--- src/rtl/glyph_scaler_pkg.sv ---
// Shared definitions for the glyph address path: geometry defaults,
// width helpers, scale saturation and the glyph index record consumed by
// the font ROM and character buffer.
package glyph_pkg;

    localparam int CHARA_WIDTH_DEF  = 8;
    localparam int CHARA_HEIGHT_DEF = 11;
    localparam int MAX_SCALE_DEF    = 15;
    localparam int COLW_DEF         = 7;
    localparam int ROWW_DEF         = 6;

    // Width of a scale factor able to hold 0..max_scale.
    function automatic int scale_w(input int max_scale);
        return $clog2(max_scale + 1);
    endfunction

    // Width of the pixel-column index inside a glyph.
    function automatic int bit_w(input int chara_width);
        return $clog2(chara_width);
    endfunction

    // Width of the glyph line index.
    function automatic int line_w(input int chara_height);
        return $clog2(chara_height);
    endfunction

    // A scale of 0 means "unscaled"; anything beyond the limit is clamped.
    function automatic int sat_scale(input int value, input int max_scale);
        if (value == 0) begin
            return 1;
        end
        if (value > max_scale) begin
            return max_scale;
        end
        return value;
    endfunction

    localparam int BIT_W_DEF  = bit_w(CHARA_WIDTH_DEF);
    localparam int LINE_W_DEF = line_w(CHARA_HEIGHT_DEF);

    // Glyph address as seen by the font ROM / character buffer.
    typedef struct packed {
        logic [BIT_W_DEF-1:0]  bit_cnt;
        logic [LINE_W_DEF-1:0] line_cnt;
        logic [COLW_DEF-1:0]   col;
        logic [ROWW_DEF-1:0]   row;
    } glyph_idx_t;

endpackage

--- src/rtl/glyph_scaler_if.sv ---
// Bundle between the display timing side (master) and the glyph scaler
// (slave): de/frame_start/scale requests in, glyph indices out.
interface glyph_scaler_if
    import glyph_pkg::*;
#(
    parameter int CHARA_WIDTH  = CHARA_WIDTH_DEF,
    parameter int CHARA_HEIGHT = CHARA_HEIGHT_DEF,
    parameter int MAX_SCALE    = MAX_SCALE_DEF,
    parameter int COLW         = COLW_DEF,
    parameter int ROWW         = ROWW_DEF
) ();

    localparam int SW = scale_w(MAX_SCALE);
    localparam int BW = bit_w(CHARA_WIDTH);
    localparam int LW = line_w(CHARA_HEIGHT);

    logic          de;
    logic          frame_start;
    logic [SW-1:0] scale_x;
    logic [SW-1:0] scale_y;

    logic          glyph_valid;
    logic          new_glyph;
    logic [BW-1:0] bit_cnt;
    logic [LW-1:0] line_cnt;
    logic [COLW-1:0] col;
    logic [ROWW-1:0] row;

    modport master (
        output de, frame_start, scale_x, scale_y,
        input  glyph_valid, new_glyph, bit_cnt, line_cnt, col, row
    );

    modport slave (
        input  de, frame_start, scale_x, scale_y,
        output glyph_valid, new_glyph, bit_cnt, line_cnt, col, row
    );

endinterface

--- src/rtl/scale_div_cnt.sv ---
// Prescaled three-level wrap counter: sub counts 0..scale-1, cell counts
// 0..CELLS-1 on each sub wrap, char counts freely on each cell wrap.
// clr_i forces the present position to zero; when adv_i is also high the
// zero position is the one being consumed, so the state steps from zero.
// REG_OUT=0 presents the position being consumed this cycle (combinational
// after clear); REG_OUT=1 presents the stored state.
module scale_div_cnt #(
    parameter int SW      = 4,
    parameter int CELLS   = 8,
    parameter int CW      = 3,
    parameter int CHW     = 7,
    parameter bit CHAR_EN = 1'b1,
    parameter bit REG_OUT = 1'b0
) (
    input  logic           clk_pix,
    input  logic           rst,
    input  logic           clr_i,
    input  logic           adv_i,
    input  logic [SW-1:0]  scale_i,
    output logic [SW-1:0]  sub_o,
    output logic [CW-1:0]  cell_o,
    output logic [CHW-1:0] char_o
);

    logic [SW-1:0] sub_q, sub_d, sub_base;
    logic [CW-1:0] cell_q, cell_d, cell_base;
    logic          sub_wrap;
    logic          cell_wrap;

    assign sub_base  = clr_i ? '0 : sub_q;
    assign cell_base = clr_i ? '0 : cell_q;

    // sub+1 >= scale also covers a scale lowered while sub is already past it.
    assign sub_wrap  = ({1'b0, sub_base} + (SW+1)'(1)) >= {1'b0, scale_i};
    assign cell_wrap = sub_wrap && (cell_base == CW'(CELLS - 1));

    // Next sub/cell position from the present (possibly cleared) position.
    always_comb begin
        sub_d  = sub_base;
        cell_d = cell_base;
        if (adv_i) begin
            sub_d = sub_wrap ? '0 : sub_base + SW'(1);
            if (sub_wrap) begin
                cell_d = cell_wrap ? '0 : cell_base + CW'(1);
            end
        end
    end

    // Sub and cell state.
    always_ff @(posedge clk_pix or posedge rst) begin
        if (rst) begin
            sub_q  <= '0;
            cell_q <= '0;
        end else begin
            sub_q  <= sub_d;
            cell_q <= cell_d;
        end
    end

    assign sub_o  = REG_OUT ? sub_q  : sub_base;
    assign cell_o = REG_OUT ? cell_q : cell_base;

    generate
        if (CHAR_EN) begin : g_char
            logic [CHW-1:0] char_q, char_d, char_base;

            assign char_base = clr_i ? '0 : char_q;
            assign char_d    = (adv_i && cell_wrap) ? char_base + CHW'(1) : char_base;

            // Character counter wraps modulo 2^CHW.
            always_ff @(posedge clk_pix or posedge rst) begin
                if (rst) begin
                    char_q <= '0;
                end else begin
                    char_q <= char_d;
                end
            end

            assign char_o = REG_OUT ? char_q : char_base;
        end else begin : g_no_char
            assign char_o = '0;
        end
    endgenerate

endmodule

--- src/rtl/glyph_scaler.sv ---
// Pixel-to-glyph address generator. Turns the de stream into registered
// bit/line/column/row indices for integer-scaled glyphs. The X chain runs on
// de and restarts on its rising edge; the Y chain steps on each de falling
// edge and restarts on frame_start, which also latches the scales.
// Optional feature macro: GLYPH_SCALER_ROWCOL_EN builds the col/row counters;
// without it col and row are tied to 0.
module glyph_scaler
    import glyph_pkg::*;
#(
    parameter int CHARA_WIDTH  = CHARA_WIDTH_DEF,
    parameter int CHARA_HEIGHT = CHARA_HEIGHT_DEF,
    parameter int MAX_SCALE    = MAX_SCALE_DEF,
    parameter int DEF_SCALE_X  = 8,
    parameter int DEF_SCALE_Y  = 8,
    parameter int COLW         = COLW_DEF,
    parameter int ROWW         = ROWW_DEF
) (
    input  logic         clk_pix,
    input  logic         rst,
    glyph_scaler_if.slave bus
);

    localparam int SW = scale_w(MAX_SCALE);
    localparam int BW = bit_w(CHARA_WIDTH);
    localparam int LW = line_w(CHARA_HEIGHT);

`ifdef GLYPH_SCALER_ROWCOL_EN
    localparam bit ROWCOL_EN = 1'b1;
`else
    localparam bit ROWCOL_EN = 1'b0;
`endif

    logic          de_d_q;
    logic [SW-1:0] sx_act_q, sx_act_d;
    logic [SW-1:0] sy_act_q, sy_act_d;

    logic          de_rise, de_fall;
    logic          y_adv;

    logic [SW-1:0]   x_sub, y_sub;
    logic [BW-1:0]   x_cell;
    logic [LW-1:0]   y_cell;
    logic [COLW-1:0] x_char;
    logic [ROWW-1:0] y_char;

    logic          glyph_valid_q;
    logic          new_glyph_q;
    logic [BW-1:0] bit_q;

    // The Y chain never needs its sub position outside the counter.
    logic unused_y_sub;
    assign unused_y_sub = ^y_sub;

    assign de_rise = bus.de & ~de_d_q;
    assign de_fall = ~bus.de & de_d_q;
    // frame_start wins over a coincident falling edge so the Y chain stays cleared.
    assign y_adv   = de_fall & ~bus.frame_start;

    // Scale requests only take effect at frame boundaries.
    always_comb begin
        sx_act_d = sx_act_q;
        sy_act_d = sy_act_q;
        if (bus.frame_start) begin
            sx_act_d = SW'(sat_scale(int'(bus.scale_x), MAX_SCALE));
            sy_act_d = SW'(sat_scale(int'(bus.scale_y), MAX_SCALE));
        end
    end

    // Effective scales and de history.
    always_ff @(posedge clk_pix or posedge rst) begin
        if (rst) begin
            sx_act_q <= SW'(sat_scale(DEF_SCALE_X, MAX_SCALE));
            sy_act_q <= SW'(sat_scale(DEF_SCALE_Y, MAX_SCALE));
            de_d_q   <= 1'b0;
        end else begin
            sx_act_q <= sx_act_d;
            sy_act_q <= sy_act_d;
            de_d_q   <= bus.de;
        end
    end

    scale_div_cnt #(
        .SW      (SW),
        .CELLS   (CHARA_WIDTH),
        .CW      (BW),
        .CHW     (COLW),
        .CHAR_EN (ROWCOL_EN),
        .REG_OUT (1'b0)
    ) u_x_chain (
        .clk_pix (clk_pix),
        .rst     (rst),
        .clr_i   (de_rise),
        .adv_i   (bus.de),
        .scale_i (sx_act_q),
        .sub_o   (x_sub),
        .cell_o  (x_cell),
        .char_o  (x_char)
    );

    scale_div_cnt #(
        .SW      (SW),
        .CELLS   (CHARA_HEIGHT),
        .CW      (LW),
        .CHW     (ROWW),
        .CHAR_EN (ROWCOL_EN),
        .REG_OUT (1'b1)
    ) u_y_chain (
        .clk_pix (clk_pix),
        .rst     (rst),
        .clr_i   (bus.frame_start),
        .adv_i   (y_adv),
        .scale_i (sy_act_q),
        .sub_o   (y_sub),
        .cell_o  (y_cell),
        .char_o  (y_char)
    );

    // Present the consumed pixel one cycle later; blanked pixels read as zero.
    always_ff @(posedge clk_pix or posedge rst) begin
        if (rst) begin
            glyph_valid_q <= 1'b0;
            new_glyph_q   <= 1'b0;
            bit_q         <= '0;
        end else begin
            glyph_valid_q <= bus.de;
            new_glyph_q   <= bus.de && (x_sub == '0) && (x_cell == '0);
            bit_q         <= bus.de ? x_cell : '0;
        end
    end

    assign bus.glyph_valid = glyph_valid_q;
    assign bus.new_glyph   = new_glyph_q;
    assign bus.bit_cnt     = bit_q;
    assign bus.line_cnt    = y_cell;

`ifdef GLYPH_SCALER_ROWCOL_EN
    logic [COLW-1:0] col_q;

    // Column of the presented pixel; zero while blanked.
    always_ff @(posedge clk_pix or posedge rst) begin
        if (rst) begin
            col_q <= '0;
        end else begin
            col_q <= bus.de ? x_char : '0;
        end
    end

    assign bus.col = col_q;
    assign bus.row = y_char;
`else
    logic unused_char;
    assign unused_char = ^{x_char, y_char};

    assign bus.col = '0;
    assign bus.row = '0;
`endif

endmodule

--- src/flat_wrapper.sv ---
// flat-port wrapper written by rule: the top's interface ports become plain ports
module glyph_scaler_flat import glyph_pkg::*;
#(
    parameter int CHARA_WIDTH  = CHARA_WIDTH_DEF,
    parameter int CHARA_HEIGHT = CHARA_HEIGHT_DEF,
    parameter int MAX_SCALE    = MAX_SCALE_DEF,
    parameter int DEF_SCALE_X  = 8,
    parameter int DEF_SCALE_Y  = 8,
    parameter int COLW         = COLW_DEF,
    parameter int ROWW         = ROWW_DEF
)
  (clk_pix, rst, bus_de, bus_frame_start, bus_scale_x, bus_scale_y, bus_glyph_valid, bus_new_glyph, bus_bit_cnt, bus_line_cnt, bus_col, bus_row);
  glyph_scaler_if #(.CHARA_WIDTH(CHARA_WIDTH), .CHARA_HEIGHT(CHARA_HEIGHT), .MAX_SCALE(MAX_SCALE), .COLW(COLW), .ROWW(ROWW)) bus_i ();
  input  logic clk_pix;
  input  logic rst;
  input wire logic [$bits(bus_i.de)-1:0] bus_de;
  input wire logic [$bits(bus_i.frame_start)-1:0] bus_frame_start;
  input wire logic [$bits(bus_i.scale_x)-1:0] bus_scale_x;
  input wire logic [$bits(bus_i.scale_y)-1:0] bus_scale_y;
  output wire logic [$bits(bus_i.glyph_valid)-1:0] bus_glyph_valid;
  output wire logic [$bits(bus_i.new_glyph)-1:0] bus_new_glyph;
  output wire logic [$bits(bus_i.bit_cnt)-1:0] bus_bit_cnt;
  output wire logic [$bits(bus_i.line_cnt)-1:0] bus_line_cnt;
  output wire logic [$bits(bus_i.col)-1:0] bus_col;
  output wire logic [$bits(bus_i.row)-1:0] bus_row;
  assign bus_i.de = bus_de;
  assign bus_i.frame_start = bus_frame_start;
  assign bus_i.scale_x = bus_scale_x;
  assign bus_i.scale_y = bus_scale_y;
  assign bus_glyph_valid = bus_i.glyph_valid;
  assign bus_new_glyph = bus_i.new_glyph;
  assign bus_bit_cnt = bus_i.bit_cnt;
  assign bus_line_cnt = bus_i.line_cnt;
  assign bus_col = bus_i.col;
  assign bus_row = bus_i.row;
  glyph_scaler #(.CHARA_WIDTH(CHARA_WIDTH), .CHARA_HEIGHT(CHARA_HEIGHT), .MAX_SCALE(MAX_SCALE), .DEF_SCALE_X(DEF_SCALE_X), .DEF_SCALE_Y(DEF_SCALE_Y), .COLW(COLW), .ROWW(ROWW)) u_core (.clk_pix(clk_pix), .rst(rst), .bus(bus_i));
endmodule
--- config.mk ---
export PLATFORM = asap7
export DESIGN_NAME = glyph_scaler_flat
export DESIGN_NICKNAME = d
export VERILOG_FILES = /design/src/rtl/glyph_scaler_pkg.sv /design/src/rtl/glyph_scaler_if.sv /design/src/rtl/scale_div_cnt.sv /design/src/rtl/glyph_scaler.sv /design/src/flat_wrapper.sv
export SDC_FILE = /design/constraint.sdc
export NUM_CORES = 1
export LEC_CHECK = 0
export ABC_AREA = 0
export BUFFER_PORTS_ARGS = -buffer_cell BUFx2_ASAP7_75t_R
export CORE_UTILIZATION = 62
export CORNER = BC
export CTS_CLUSTER_SIZE = 20
export DETAILED_ROUTE_END_ITERATION = 7
export PLACE_DENSITY = 0.89
export SETUP_SLACK_MARGIN = 20.0
export SLEW_MARGIN = 25
export SYNTH_ARGS = -nofsm -noshare
export SYNTH_HDL_FRONTEND = slang
export SYNTH_HIERARCHICAL = 1
export SYNTH_MINIMUM_KEEP_SIZE = 0
export SYNTH_SLANG_ARGS = --single-unit
--- constraint.sdc ---
# times in ps, capacitances in fF
create_clock -name clk_pix -period 470 [get_ports clk_pix]
set_input_delay 0 -clock clk_pix [delete_from_list [all_inputs] [get_ports clk_pix]]
set_output_delay 0 -clock clk_pix [all_outputs]
set_load 10 [all_outputs]
* After elaboration in Yosys (flattened, before gate mapping)
Cells that the tools add are included.
** Cells by class
- Add/subtract/negate cells :: 6
- Magnitude comparators :: 2
- Equal/unequal tests :: 2
- Multiplexer cells :: 23
- Bitwise gates (word level) :: 6
- Reduce and logical (&&, ||, !) cells :: 8
** Operators by type and width (count)
- $mux W4 :: 12
- $mux W3 :: 5
- $add A4 B1 Y4 const B :: 3
- $logic_not A4 Y1 :: 3
- $add A4 B1 Y5 const B :: 2
- $ge A5 B4 Y1 :: 2
- $mux W1 :: 6
- $eq A4 B4 Y1 const B :: 1
- $logic_and A1 B1 Y1 :: 4
- $add A3 B1 Y3 const B :: 1
- $and A1 B1 Y1 :: 3
- $eq A3 B3 Y1 const B :: 1
- $logic_not A3 Y1 :: 1
- $not A1 Y1 :: 3
** Storage, ports and cells
- Register bits :: 28
- Bits of input ports :: 12
- Output and inout port bits :: 22
- Logic and storage cells :: 56

* Logic depth before layout (Yosys ltp)
Gate-level depths: netlist of run 1.
- Depth after elaboration :: 9
- Mapped depth :: 8
- Gate-level depth less buffers :: 7

* Modules after synthesis
The synthesis of run 1 kept the hierarchy.
** Modules (own cells, without submodules)
- scale_div_cnt at u_core.u_y_chain :: instances 1, cells an instance 84, area an instance 9.871 um2, seq. area each 3.033 um2
- glyph_scaler :: instances 1, cells an instance 74, area an instance 9.331 um2, seq. area each 4.928 um2
- scale_div_cnt at u_core.u_x_chain :: instances 1, cells an instance 65, area an instance 8.486 um2, seq. area each 2.654 um2

* Worst setup path before layout of run 1
No wires, ideal clock.
- Path kind :: flip-flop to flip-flop
- From :: reg u_core.u_y_chain.sub_q[1], in the netlist u_core/u_y_chain/sub_o[1]
- To :: reg u_core.u_y_chain.cell_q[1], in the netlist u_core/u_y_chain/cell_o[1]
- Setup time :: 5.2 ps
- Data arrival time :: 221.7 ps
- Required time :: 464.8 ps
- Path slack :: 243.1 ps
- Cell stages (with the launch flop) :: 8
- Buffers on the path :: 1
- Period minus slack after synthesis :: 226.9 ps
- Cell sequence :: DFFASRHQNx1 > OR4x2 > MAJx2 > OA31x2 > OA211x2 > BUFx6f > OA211x2 > AO21x2
** On the way
- Word-level cells in the longest chain between the ends :: 7
** RTL lines
- from (decl) :: RTL line scale_div_cnt.sv:25 : logic [SW-1:0] sub_q, sub_d, sub_base;
- from (signal assigned) :: RTL line scale_div_cnt.sv:55 : sub_q <= sub_d;
- $mux W4 (*) :: RTL line scale_div_cnt.sv:30 : assign sub_base = clr_i ? '0 : sub_q;
- $add A4 B1 Y5 (*) :: RTL line scale_div_cnt.sv:34 : assign sub_wrap = ({1'b0, sub_base} + (SW+1)'(1)) >= {1'b0, scale_i};
- $ge A5 B4 Y1 (*) :: RTL line scale_div_cnt.sv:34
- $logic_and A1 B1 Y1 :: RTL line scale_div_cnt.sv:35 : assign cell_wrap = sub_wrap && (cell_base == CW'(CELLS - 1));
- $mux W4 :: RTL line scale_div_cnt.sv:44 : cell_d = cell_wrap ? '0 : cell_base + CW'(1);
- $mux W4 (*) :: RTL line scale_div_cnt.sv:43 : if (sub_wrap) begin
- $mux W4 (*) :: RTL line scale_div_cnt.sv:41 : if (adv_i) begin
- net u_core.u_y_chain.cell_d[1] :: RTL line scale_div_cnt.sv:26 : logic [CW-1:0] cell_q, cell_d, cell_base;
- to (signal assigned) :: RTL line scale_div_cnt.sv:56 : cell_q <= cell_d;
- to (decl) :: RTL line scale_div_cnt.sv:26
The timed path passes the listed nets; every way through them passes the cells marked *.
A chain may end at the register's enable or synchronous reset.

* Worst setup path in the final report of run 1
- From :: reg u_core.u_y_chain.sub_q[0], in the netlist u_core/u_y_chain/sub_o[0]
- To :: reg u_core.u_y_chain.sub_q[0], in the netlist u_core/u_y_chain/sub_o[0]
** On the way
- Word-level cells in the longest chain between the ends :: 5
- Elaborated cells on any way between the ends :: 6
- Those cells by class :: add/sub: 2; order compare: 1; mux: 3
** RTL lines
- $mux W4 (*) :: RTL line scale_div_cnt.sv:30
- $add A4 B1 Y5 :: RTL line scale_div_cnt.sv:34
- $ge A5 B4 Y1 :: RTL line scale_div_cnt.sv:34
- $mux W4 :: RTL line scale_div_cnt.sv:42 : sub_d = sub_wrap ? '0 : sub_base + SW'(1);
- $mux W4 (*) :: RTL line scale_div_cnt.sv:41
- net u_core.u_y_chain.sub_d[0] :: RTL line scale_div_cnt.sv:25
Marked as above.

==> impl_summary.log, run 1 <==
INFO  metric outcome = completed
INFO  metric cts.root.buffer_cell = BUFx2_ASAP7_75t_R
INFO  metric dieHeight = 8.56 um
INFO  metric die-width = 8.56 um
INFO  metric r2r_setup_slack = 222 ps
INFO  metric crit_required = 510 ps
INFO  metric leakage = 14.9 nW
INFO  metric grt_setup_unrepaired = false
INFO  metric finalSetupTns = 0 ps
INFO  metric skew = 3.60 ps
INFO  metric setup-violations-final = 0
INFO  metric total_drc_errors_in_the_routed_layout = 0
INFO  metric overall_track_demand_over_capacity_in_global_routing = 7.89%
INFO  metric cts_resized = 0
INFO  metric tritoncts = done
INFO  metric global_route_wire_length_before_repair = 764 um
INFO  metric p_clk_share = 16.5%
INFO  metric worstSetupEndpointType = flip-flop
INFO  metric layout_min_cycle_time = 248 ps
INFO  metric internal_power = 0.132 mW
INFO  metric post_drt_wl_per_cell = 1.42 um
INFO  metric layout-drive-gt1-share = 34.9%
INFO  metric area_delta_synth_final = 19.1%
INFO  metric cts.reportedPaths.clkPinSlew = 35 ps
INFO  metric nNetsFinal = 291
INFO  metric final_max_slew_viol_count = 0
INFO  metric largest_net_degree_at_the_start_of_global_routing = 20
INFO  metric hold_path.class = in2reg
INFO  metric cts.path.max_buffers = 2
INFO  metric worstPathArrival = 288 ps
INFO  metric cap_violations = 0
INFO  metric num_rows = 24
INFO  metric via_count = 1973
INFO  metric place.port_buffers = 20
INFO  metric multiInputGateArea = 12.3 um2
INFO  metric timing.critical_path.from_type = flip-flop
INFO  metric layout_worst_path_cycle_share = 52.8%
INFO  metric drt_pass1_iterations = 4
INFO  metric clkLatencyLatePin = 38 ps
INFO  metric io_pins = 34
INFO  metric r2r_end = u_core/u_y_chain/sub_o[0]$_DFF_PP0_
INFO  metric worstSetupPathType = reg2reg
INFO  metric combPwrFrac = 42.5%
INFO  metric ir_drop = 1.94 mV
INFO  metric critical_path.cell_chain = OR4x2 -> MAJx2 -> OA31x2 -> OA211x2 -> OA211x2 -> AO21x1
INFO  metric numCtsBuffers = 3
INFO  metric cp-startpoint = u_core/u_y_chain/sub_o[0]$_DFF_PP0_
INFO  metric critical_path_peak_fanout = 13
INFO  metric fill_count = 209
INFO  metric powerDensity = 7250 nW/um2
INFO  metric p_switching = 0.0986 mW
INFO  metric synth_warnings = 35
INFO  metric grt_pass1_vias = 1742
INFO  metric dp_hpwl = 318 um
INFO  metric critical_path_s_slowest_cell = DFFASRHQNx1_ASAP7_75t_R
INFO  metric power.share.switching = 42.8%
INFO  metric worst_hold_path.num_cells = 5
INFO  metric post_synth.cell_area_avg = 0.128 um2
INFO  metric drt_iter0_drc = 52
INFO  metric ff_latch_area = 10.6 um2
INFO  metric insertedDiodeCount = 0
INFO  metric max_freq = 4.03 GHz
INFO  metric worst_path_largest_cell_delay = 68 ps
INFO  metric numClockSinks = 28
INFO  metric path_common_cell = OA211x2_ASAP7_75t_R
INFO  metric worst_slew_margin_rel = 74.0%
INFO  metric hold_path_end = u_core/sx_act_q[0]$_DFFE_PP0P_
INFO  metric route.detailed.vias_per_inst = 6.05
INFO  metric finalWirelength = 464 um
INFO  metric floorplan.initialDensity = 63.1%
INFO  metric syn-instance-count = 209
INFO  metric power = 0.231 mW
INFO  metric cts_h_tree_lvls = 1
INFO  metric die_footprint = 73.3 um2
INFO  metric worstMarginPinSlew = 83.3 ps
INFO  metric global_route.overflow_total = 0
INFO  metric synth_area = 26.7 um2
INFO  metric final_number_of_hold_violating_endpoints = 0
INFO  metric place_congestion = 0.497
INFO  metric core_region_area = 42.3 um2
INFO  metric timing.hold.worst.start = bus_scale_x[2]
INFO  metric regToRegStartpoint = u_core/u_y_chain/sub_o[0]$_DFF_PP0_
INFO  metric r2r_cells = 6
INFO  metric final_antenna_net_count = 0
INFO  metric share_of_total_power_in_sequential_cells = 41.0%
==> layer usage <==
layer / routed length (um) / up-vias / GRT usage, %
M5: 11 / 0 / 2.36
M1: - / 777 / -
M3: 237 / 133 / 16.2
M6: 0 / 0 / 0
M2: 162 / 1044 / 17.8
M4: 51 / 19 / 1.92
M7: 0 / - / 0
==> sequential cells by signal, indices dropped and copies added, names as in the netlist <==
name                     count
u_core/bus.glyph_valid       1
u_core/sy_act_q              4
u_core/u_y_chain/cell_o      4
u_core/bus.new_glyph         1
u_core/bus.bit_cnt           3
u_core/u_x_chain/cell_q      3
u_core/u_x_chain/sub_q       4
u_core/sx_act_q              4
u_core/u_y_chain/sub_o       4
==> stage by stage <==
step | instance area [um2] | hold WS [ps] | utilization, % | instances | setup slack (ps)
floorplan | 28.2 | -9.97 | - | 244 | 243
global placement | 29.3 | 11.0 | 69.2 | 292 | 227
detailed placement | 29.3 | 10.8 | 69.2 | 292 | 223
CTS | 31.8 | 1.03 | 75.1 | 326 | 222
finish | 31.8 | 2.87 | 75.1 | 326 | 222
global route | 31.8 | 2.41 | 75.1 | 326 | 216
==> power groups by stage <==
stage / combinational [mW] / sequential, mW / clock, mW
floorplan: 0.0901 / 0.0928 / 0
global placement: 0.0906 / 0.0965 / 0
detailed placement: 0.0912 / 0.0969 / 0
CTS: 0.0975 / 0.0947 / 0.0382
global route: 0.102 / 0.0957 / 0.0397
finish: 0.0981 / 0.0946 / 0.0380
==> critical path, delay by kind of cell (launching register included) <==
kind,cells,cell delay [ps]
AO/OA/AOI/OAI,4,111
flip-flops,1,68
AND/OR/NAND/NOR,1,45
adder cells (fa/ha/maj),1,24
==> worst max-delay path by stage <==
stage	end	slack [ps]	depth (start not counted)
finish	u_core/u_y_chain/sub_o[0]$_DFF_PP0_	222	6
CTS	u_core/u_y_chain/sub_o[0]$_DFF_PP0_	222	6
global route	u_core/u_y_chain/sub_o[0]$_DFF_PP0_	216	6
floorplan	u_core/u_y_chain/cell_o[1]$_DFF_PP0_	243	7
detailed placement	u_core/u_y_chain/sub_o[0]$_DFF_PP0_	223	6
global placement	u_core/u_y_chain/sub_o[0]$_DFF_PP0_	227	6
==> cell usage in the layout, fill, tap and decap left out, drive strengths merged, types with 4 or more instances in the layout <==
cell type / count
AND2: 6
AND3: 10
AO21: 15
AO221: 4
BUF: 53
DFFASRHQN: 28
INV: 39
NAND2: 8
NOR2: 17
OA21: 11
OA211: 4
OR3: 11
OR4: 4
TIEHI: 28
TIELO: 13
==> what timing repair did <==
action / CTS / global route
endpoints found under the setup margin: 0 / 0
hold endpoints to repair: 44 / 0
hold buffers: 30 / 0
setup buffers: 0 / 0
==> area by class of cell <==
class,count,area share [%]
timing repair buffer,50,11.5
tie,41,5.64
sequential,28,33.4
clock buffer,3,0.688
clock inverter,1,0.229
tap,48,4.40
inverter,38,5.41
multi-input combinational,117,38.8
(Power assumes the default switching activity.)
==> inputs of run 2 (changes only) <==
Settings changed: ABC_AREA 0 to 1, CORE_UTILIZATION 62 to 52, PLACE_DENSITY 0.89 to 0.8.
Clock period 470 ps to 215 ps, I/O delays scaled along.
==> impl_summary.log, run 2 <==
INFO  metric outcome = completed
INFO  metric dp_hpwl = 394 um (+24%)
INFO  metric worstMarginPinSlew = 88.0 ps (+4.68 ps)
INFO  metric post-place-cells = 349 (+20%)
INFO  metric drt_pass1_iterations = 3 (-1)
INFO  metric internal_power = 0.306 mW (+130%)
INFO  metric skew = 3.13 ps (-0.468 ps)
INFO  metric dieHeight = 9.61 um (+12%)
INFO  metric final.setup.worst_slack = 1.98 ps (-220 ps)
INFO  metric worstPathArrival = 240 ps (-49 ps)
INFO  metric fill_count = 291 (+39%)
INFO  metric cts.path.max_buffers = 2 (unchanged)
INFO  metric layout_min_cycle_time = 213 ps (-35.2 ps)
INFO  metric power.share.switching = 43.4% (+0.63 points)
INFO  metric core_region_area = 55.1 um2 (+30%)
INFO  metric post_synth.cell_area_avg = 0.124 um2 (-3.0%)
INFO  metric post_drt_wl_per_cell = 1.36 um (-4.6%)
INFO  metric overall_track_demand_over_capacity_in_global_routing = 7.66% (-0.23 points)
INFO  metric insertedDiodeCount = 0 (unchanged)
INFO  metric ir_drop = 4.18 mV (+120%)
INFO  metric max_freq = 4.69 GHz (+17%)
INFO  metric final_antenna_net_count = 0 (unchanged)
INFO  metric via_count = 2236 (+13%)
INFO  metric critical_path_peak_fanout = 5 (-8)
INFO  metric final_cell_count_no_fill = 397 (+22%)
INFO  metric power = 0.541 mW (+130%)
INFO  metric worst_hold_path.num_cells = 6 (+1)
INFO  metric cts_h_tree_lvls = 1 (unchanged)
INFO  metric nNetsFinal = 356 (+22%)
INFO  metric combPwrFrac = 48.2% (+5.7 points)
INFO  metric dpl_worst_slack = 1.14 ps (-222 ps)
INFO  metric numClockSinks = 28 (unchanged)
INFO  metric p_clk_share = 18.6% (+2.1 points)
INFO  metric final_core_utilization = 69.4% (-5.7 points)
INFO  metric grt_setup_unrepaired = true
INFO  metric final_max_slew_viol_count = 0 (unchanged)
INFO  metric drt_iter0_drc = 27 (-48%)
INFO  metric crit_required = 242 ps (-268 ps)
INFO  metric route.detailed.vias_per_inst = 5.63 (-6.9%)
INFO  metric setup-violations-final = 0 (unchanged)
INFO  metric place.port_buffers = 20 (unchanged)
INFO  metric synth_warnings = 35 (unchanged)
INFO  metric tritoncts = done
INFO  metric worstSetupPathType = reg2reg
INFO  metric finalHoldWorstSlack = 0.499 ps (-2.37 ps)
INFO  metric area_delta_synth_final = 27.0%
INFO  metric final_number_of_hold_violating_endpoints = 0 (unchanged)
INFO  metric timing.critical_path.from_type = flip-flop
INFO  metric synth_area = 30.1 um2 (+13%)
INFO  metric mostFrequentLayoutCell = BUFx2_ASAP7_75t_R
INFO  metric r2r_cells = 10 (+4)
INFO  metric finalWirelength = 539 um (+16%)
INFO  metric cts.root.buffer_cell = BUFx2_ASAP7_75t_R
INFO  metric placedInstanceArea = 34.3 um2 (+17%)
INFO  metric finalSetupTns = 0 ps (unchanged)
INFO  metric leakage = 19.3 nW (+29%)
INFO  metric syn-instance-count = 243 (+16%)
INFO  metric die-width = 9.61 um (+12%)
INFO  metric share_of_total_power_in_sequential_cells = 33.2% (-7.8 points)
INFO  metric worstSetupEndpointType = flip-flop
INFO  metric layout_worst_path_cycle_share = 99.1% (+46 points)
INFO  metric global_route.overflow_total = 0 (unchanged)
INFO  metric powerDensity = 14100 nW/um2 (+95%)
INFO  metric worst_slew_margin_rel = 72.5% (-1.5 points)
INFO  metric cap_violations = 0 (unchanged)
INFO  metric place_congestion = 0.511 (+2.9%)
INFO  metric total_drc_errors_in_the_routed_layout = 0 (unchanged)
INFO  metric die_footprint = 92.4 um2 (+26%)
INFO  metric io_pins = 34 (unchanged)
INFO  metric layout-drive-gt1-share = 34.4% (-0.49 points)
INFO  metric layout.cells.most_common_list = BUFx2_ASAP7_75t_R (55), INVx1_ASAP7_75t_R (45), NOR2x1_ASAP7_75t_R (37)
INFO  metric p_switching = 0.235 mW (+140%)
INFO  metric cts.reportedPaths.clkPinSlew = 34 ps (about the same)
INFO  metric floorplan.initialDensity = 54.7% (-8.4 points)
INFO  metric num_rows = 27 (+13%)
INFO  metric numCtsBuffers = 3 (unchanged)
INFO  metric grt_pass1_vias = 2186 (+25%)
INFO  metric global_route_wire_length_before_repair = 905 um (+18%)
INFO  metric hold_path.class = in2reg
INFO  metric largest_net_degree_at_the_start_of_global_routing = 16 (-20%)
INFO  metric clkLatencyLatePin = 39 ps (about the same)
INFO  metric layout.cell_area.non_filler = 38.3 um2 (+20%)
[run 2: changes by cell type in the layout (fill, tap and decap cells not counted), moves of 5 or more]
cell / before / now
AO21x1_ASAP7_75t_R: 13 / 2
AOI21x1_ASAP7_75t_R: 2 / 15
BUFx3_ASAP7_75t_R: 0 / 24
INVx1_ASAP7_75t_R: 35 / 45
NAND2x1_ASAP7_75t_R: 8 / 18
NAND3x1_ASAP7_75t_R: 0 / 5
NOR2x1_ASAP7_75t_R: 15 / 37
OA21x2_ASAP7_75t_R: 11 / 0
OAI21x1_ASAP7_75t_R: 3 / 15
OR3x1_ASAP7_75t_R: 11 / 1
[run 2: routing by layer]
metal  vias to the layer above  share of wire [%]  routed length (um)  global-route usage [%]
M1                         883                  -                   -                       -
M3                         127                 52                 278                    16.9
M4                          23                8.9                  48                    1.92
M5                           0                3.9                  21                    2.72
M7                           -                  0                   0                       0
M2                        1203                 35                 191                    15.5
M6                           0                  0                   0                       0
[run 2: power groups by stage]
stage          registers [mW]  logic (mW)  clock network, mW
3_3_place_gp            0.183       0.228                  0
5_1_grt                 0.181       0.271              0.106
4_1_cts                 0.179       0.252              0.101
3_5_place_dp            0.183       0.229                  0
2_1_floorplan           0.184       0.191                  0
6_report                0.179       0.261              0.101
[run 2: critical path, cell delays in order (launching register included)]
cell and delay (ps):
DFFASRHQNx1_ASAP7_75t_R 50, AND2x4_ASAP7_75t_R 22, NOR2x2_ASAP7_75t_R 14, BUFx3_ASAP7_75t_R 16
XOR2x2_ASAP7_75t_R 23, OAI21x1_ASAP7_75t_R 8, AOI21x1_ASAP7_75t_R 10, OAI21x1_ASAP7_75t_R 12
AOI21x1_ASAP7_75t_R 20, NAND3x1_ASAP7_75t_R 13, NAND2x2_ASAP7_75t_R 10
[run 2: what timing repair did]
action                     in CTS  in global routing
hold buffers                   32                  0
setup buffers                   8                  4
hold endpoints to repair       46                  0
gates resized for setup         4                  0
setup endpoints to repair      13                 13
pin swaps                      10                 16
[run 2: final cells by class]
type | instances | area, um2 | area share (%)
Tie cell | 41 | 1.79 | 4.69
Timing Repair Buffer | 77 | 6.01 | 15.7
Clock buffer | 4 | 0.394 | 1.03
Tap cell | 54 | 1.57 | 4.12
Multi-Input combinational cell | 141 | 15.5 | 40.4
Inverter | 52 | 2.41 | 6.29
Sequential cell | 28 | 10.6 | 27.7
[run 2: final timing paths]
path / from / slack, ps / endpoint
hold / removal: bus_scale_x[1] / 0.5 / u_core/sx_act_q[0]$_DFFE_PP0P_
hold reg to reg: u_core/sx_act_q[2]$_DFFE_PP0P_ / 40 / u_core/sx_act_q[2]$_DFFE_PP0P_
max in group asynchronous: rst / 157 / u_core/sy_act_q[3]$_DFFE_PP1P_
setup / recovery: u_core/bus.glyph_valid$_DFF_PP0_ / 2 / u_core/u_x_chain/cell_q[2]$_DFF_PP0_
min in group asynchronous: rst / 6 / u_core/u_y_chain/cell_o[1]$_DFF_PP0_
setup reg to reg: u_core/bus.glyph_valid$_DFF_PP0_ / 2 / u_core/u_x_chain/cell_q[2]$_DFF_PP0_
==> inputs of run 3 (changes only) <==
Settings changed: CORE_MARGIN from default to 1.2, CORE_UTILIZATION 52 to 63, GPL_ROUTABILITY_DRIVEN from default to 0, PLACE_DENSITY 0.8 to 0.9.
Clock period 215 ps to 276 ps, I/O delays scaled along.
==> impl_summary.log, run 3 (synthesis gave the netlist of run 2 again) <==
INFO  metric outcome = completed
INFO  metric timing.critical_path.from_type = flip-flop
INFO  metric layout_worst_path_cycle_share = 86.8% (-12 points)
INFO  metric placedInstanceArea = 33.2 um2 (-3.4%)
INFO  metric final_max_slew_viol_count = 0 (unchanged)
INFO  metric internal_power = 0.202 mW (-34%)
INFO  metric finalHoldWorstSlack = 2.15 ps (+1.65 ps)
INFO  metric max_freq = 4.18 GHz (-11%)
INFO  metric setup-violations-final = 0 (unchanged)
INFO  metric nNetsFinal = 332 (-6.7%)
INFO  metric finalWirelength = 551 um (+2.2%)
INFO  metric final_antenna_net_count = 0 (unchanged)
INFO  metric leakage = 16.8 nW (-13%)
INFO  metric floorplan.initialDensity = 65.1% (+10 points)
INFO  metric cts_h_tree_lvls = 1 (unchanged)
INFO  metric power = 0.379 mW (-30%)
INFO  metric worstSetupEndpointType = flip-flop
INFO  metric cts.root.buffer_cell = BUFx2_ASAP7_75t_R
INFO  metric finalSetupTns = 0 ps (unchanged)
INFO  metric fill_count = 227 (-22%)
INFO  metric ir_drop = 2.78 mV (-33%)
INFO  metric combPwrFrac = 46.4% (-1.8 points)
INFO  metric grt_pass1_vias = 2062 (-5.7%)
INFO  metric clkLatencyLatePin = 38 ps (about the same)
INFO  metric numClockSinks = 28 (unchanged)
INFO  metric dpl_worst_slack = 40.8 ps (+39.6 ps)
INFO  metric via_count = 2119 (-5.2%)
INFO  metric worstMarginPinSlew = 93.7 ps (+5.68 ps)
INFO  metric overall_track_demand_over_capacity_in_global_routing = 8.14% (+0.48 points)
INFO  metric power.share.switching = 46.6% (+3.2 points)
INFO  metric share_of_total_power_in_sequential_cells = 37.7% (+4.5 points)
INFO  metric largest_net_degree_at_the_start_of_global_routing = 16 (unchanged)
INFO  metric dp_hpwl = 407 um (+3.2%)
INFO  metric die_footprint = 86.8 um2 (-6.1%)
INFO  metric layout.cells.most_common_list = BUFx2_ASAP7_75t_R (55), INVx1_ASAP7_75t_R (46), NOR2x1_ASAP7_75t_R (38)
INFO  metric worstPathArrival = 267 ps (+28 ps)
INFO  metric final.setup.worst_slack = 36.5 ps (+34.5 ps)
INFO  metric total_drc_errors_in_the_routed_layout = 0 (unchanged)
INFO  metric dieHeight = 9.31 um (-3.1%)
INFO  metric worstSetupPathType = reg2reg
INFO  metric hold_path.class = in2reg
INFO  metric mostFrequentLayoutCell = BUFx2_ASAP7_75t_R
INFO  metric critical_path_peak_fanout = 8 (+3)
INFO  metric route.detailed.vias_per_inst = 5.76 (+2.2%)
INFO  metric die-width = 9.31 um (-3.1%)
INFO  metric core_region_area = 46.3 um2 (-16%)
INFO  metric cts.path.max_buffers = 2 (unchanged)
INFO  metric cap_violations = 0 (unchanged)
INFO  metric global_route.overflow_total = 0 (unchanged)
INFO  metric num_rows = 25 (-7.4%)
INFO  metric tritoncts = done
INFO  metric numCtsBuffers = 3 (unchanged)
INFO  metric area_delta_synth_final = 18.5%
INFO  metric worst_slew_margin_rel = 70.7% (-1.8 points)
INFO  metric r2r_setup_slack = 36 ps (+35 ps)
INFO  metric insertedDiodeCount = 0 (unchanged)
INFO  metric p_switching = 0.177 mW (-25%)
INFO  metric final_number_of_hold_violating_endpoints = 0 (unchanged)
INFO  metric p_clk_share = 15.9% (-2.7 points)
INFO  metric drt_iter0_drc = 32 (+19%)
INFO  metric layout_min_cycle_time = 240 ps (+26.5 ps)
INFO  metric cts_setup_buffers = 0 (-8)
INFO  metric io_pins = 34 (unchanged)
INFO  metric drt_pass1_iterations = 4 (+1)
INFO  metric post_drt_wl_per_cell = 1.50 um (+10%)
INFO  metric grt_setup_unrepaired = false
INFO  metric cts.reportedPaths.clkPinSlew = 33 ps (about the same)
INFO  metric place.port_buffers = 20 (unchanged)
INFO  metric crit_required = 304 ps (+62 ps)
INFO  metric layout-drive-gt1-share = 28.6% (-5.8 points)
INFO  metric global_route_wire_length_before_repair = 918 um (+1.4%)
INFO  metric skew = 3.38 ps (+0.255 ps)
INFO  metric layout.cell_area.non_filler = 35.7 um2 (-6.7%)
INFO  metric powerDensity = 10600 nW/um2 (-25%)
==> run 3: worst max-delay path, cell delays in order (launching register included) <==
cell and delay [ps]:
DFFASRHQNx1_ASAP7_75t_R 47, AND2x2_ASAP7_75t_R 30, NOR2x2_ASAP7_75t_R 26, NAND3x2_ASAP7_75t_R 23, XOR2x1_ASAP7_75t_R 25, NOR2x1_ASAP7_75t_R 15, INVx1_ASAP7_75t_R 13, AOI21x1_ASAP7_75t_R 11
OAI21x1_ASAP7_75t_R 14, OAI21x1_ASAP7_75t_R 12, NAND2x2_ASAP7_75t_R 11
==> run 3: cell type report <==
cell class / count / area (um2) / area share, %
clock buffer: 3 / 0.219 / 0.612
inverter: 52 / 2.39 / 6.70
multi-input combinational: 141 / 15.4 / 43.0
sequential: 28 / 10.6 / 29.7
tap: 50 / 1.46 / 4.08
tie: 41 / 1.79 / 5.02
timing repair buffer: 53 / 3.88 / 10.9
==> run 3: power groups by stage <==
stage                     registers, mW  logic, mW  clock network, mW
after floorplan                   0.144      0.149                  0
after global placement            0.145      0.161                  0
after detailed placement          0.146      0.162                  0
after CTS                         0.143      0.174             0.0597
after global routing              0.144      0.184             0.0626
final                             0.143      0.176             0.0601
==> run 3: final timing paths <==
kind                            depth (start not counted)                              from                                    to
worst max-delay path                                   10  u_core/bus.glyph_valid$_DFF_PP0_  u_core/u_x_chain/cell_q[2]$_DFF_PP0_
worst min register to register                          1    u_core/sx_act_q[2]$_DFFE_PP0P_        u_core/sx_act_q[2]$_DFFE_PP0P_
max in group asynchronous                               5                               rst        u_core/sy_act_q[3]$_DFFE_PP1P_
worst min-delay path                                    6                    bus_scale_x[1]        u_core/sx_act_q[0]$_DFFE_PP0P_
min in group asynchronous                               5                               rst   u_core/u_y_chain/sub_o[1]$_DFF_PP0_
worst max register to register                         10  u_core/bus.glyph_valid$_DFF_PP0_  u_core/u_x_chain/cell_q[2]$_DFF_PP0_
==> run 3: metal layers <==
metal	wire, um	GRT usage (%)	up-vias
M1	-	-	833
M2	191	17.2	1154
M3	298	18.0	113
M4	43	1.72	19
M5	17	2.38	0
M6	0	0	0
M7	0	0	-
==> run 3: stage by stage <==
stage,utilization (%),std cells
finish,77.1,368
global route,77.1,368
CTS,77.1,368
detailed placement,71.6,333
global placement,71.6,333
floorplan,-,278
==> run 3: what timing repair did <==
action,CTS,global route
hold buffers,32,0
resized for setup,0,0
endpoints found under the hold margin,52,0
endpoints found under the setup margin,0,0
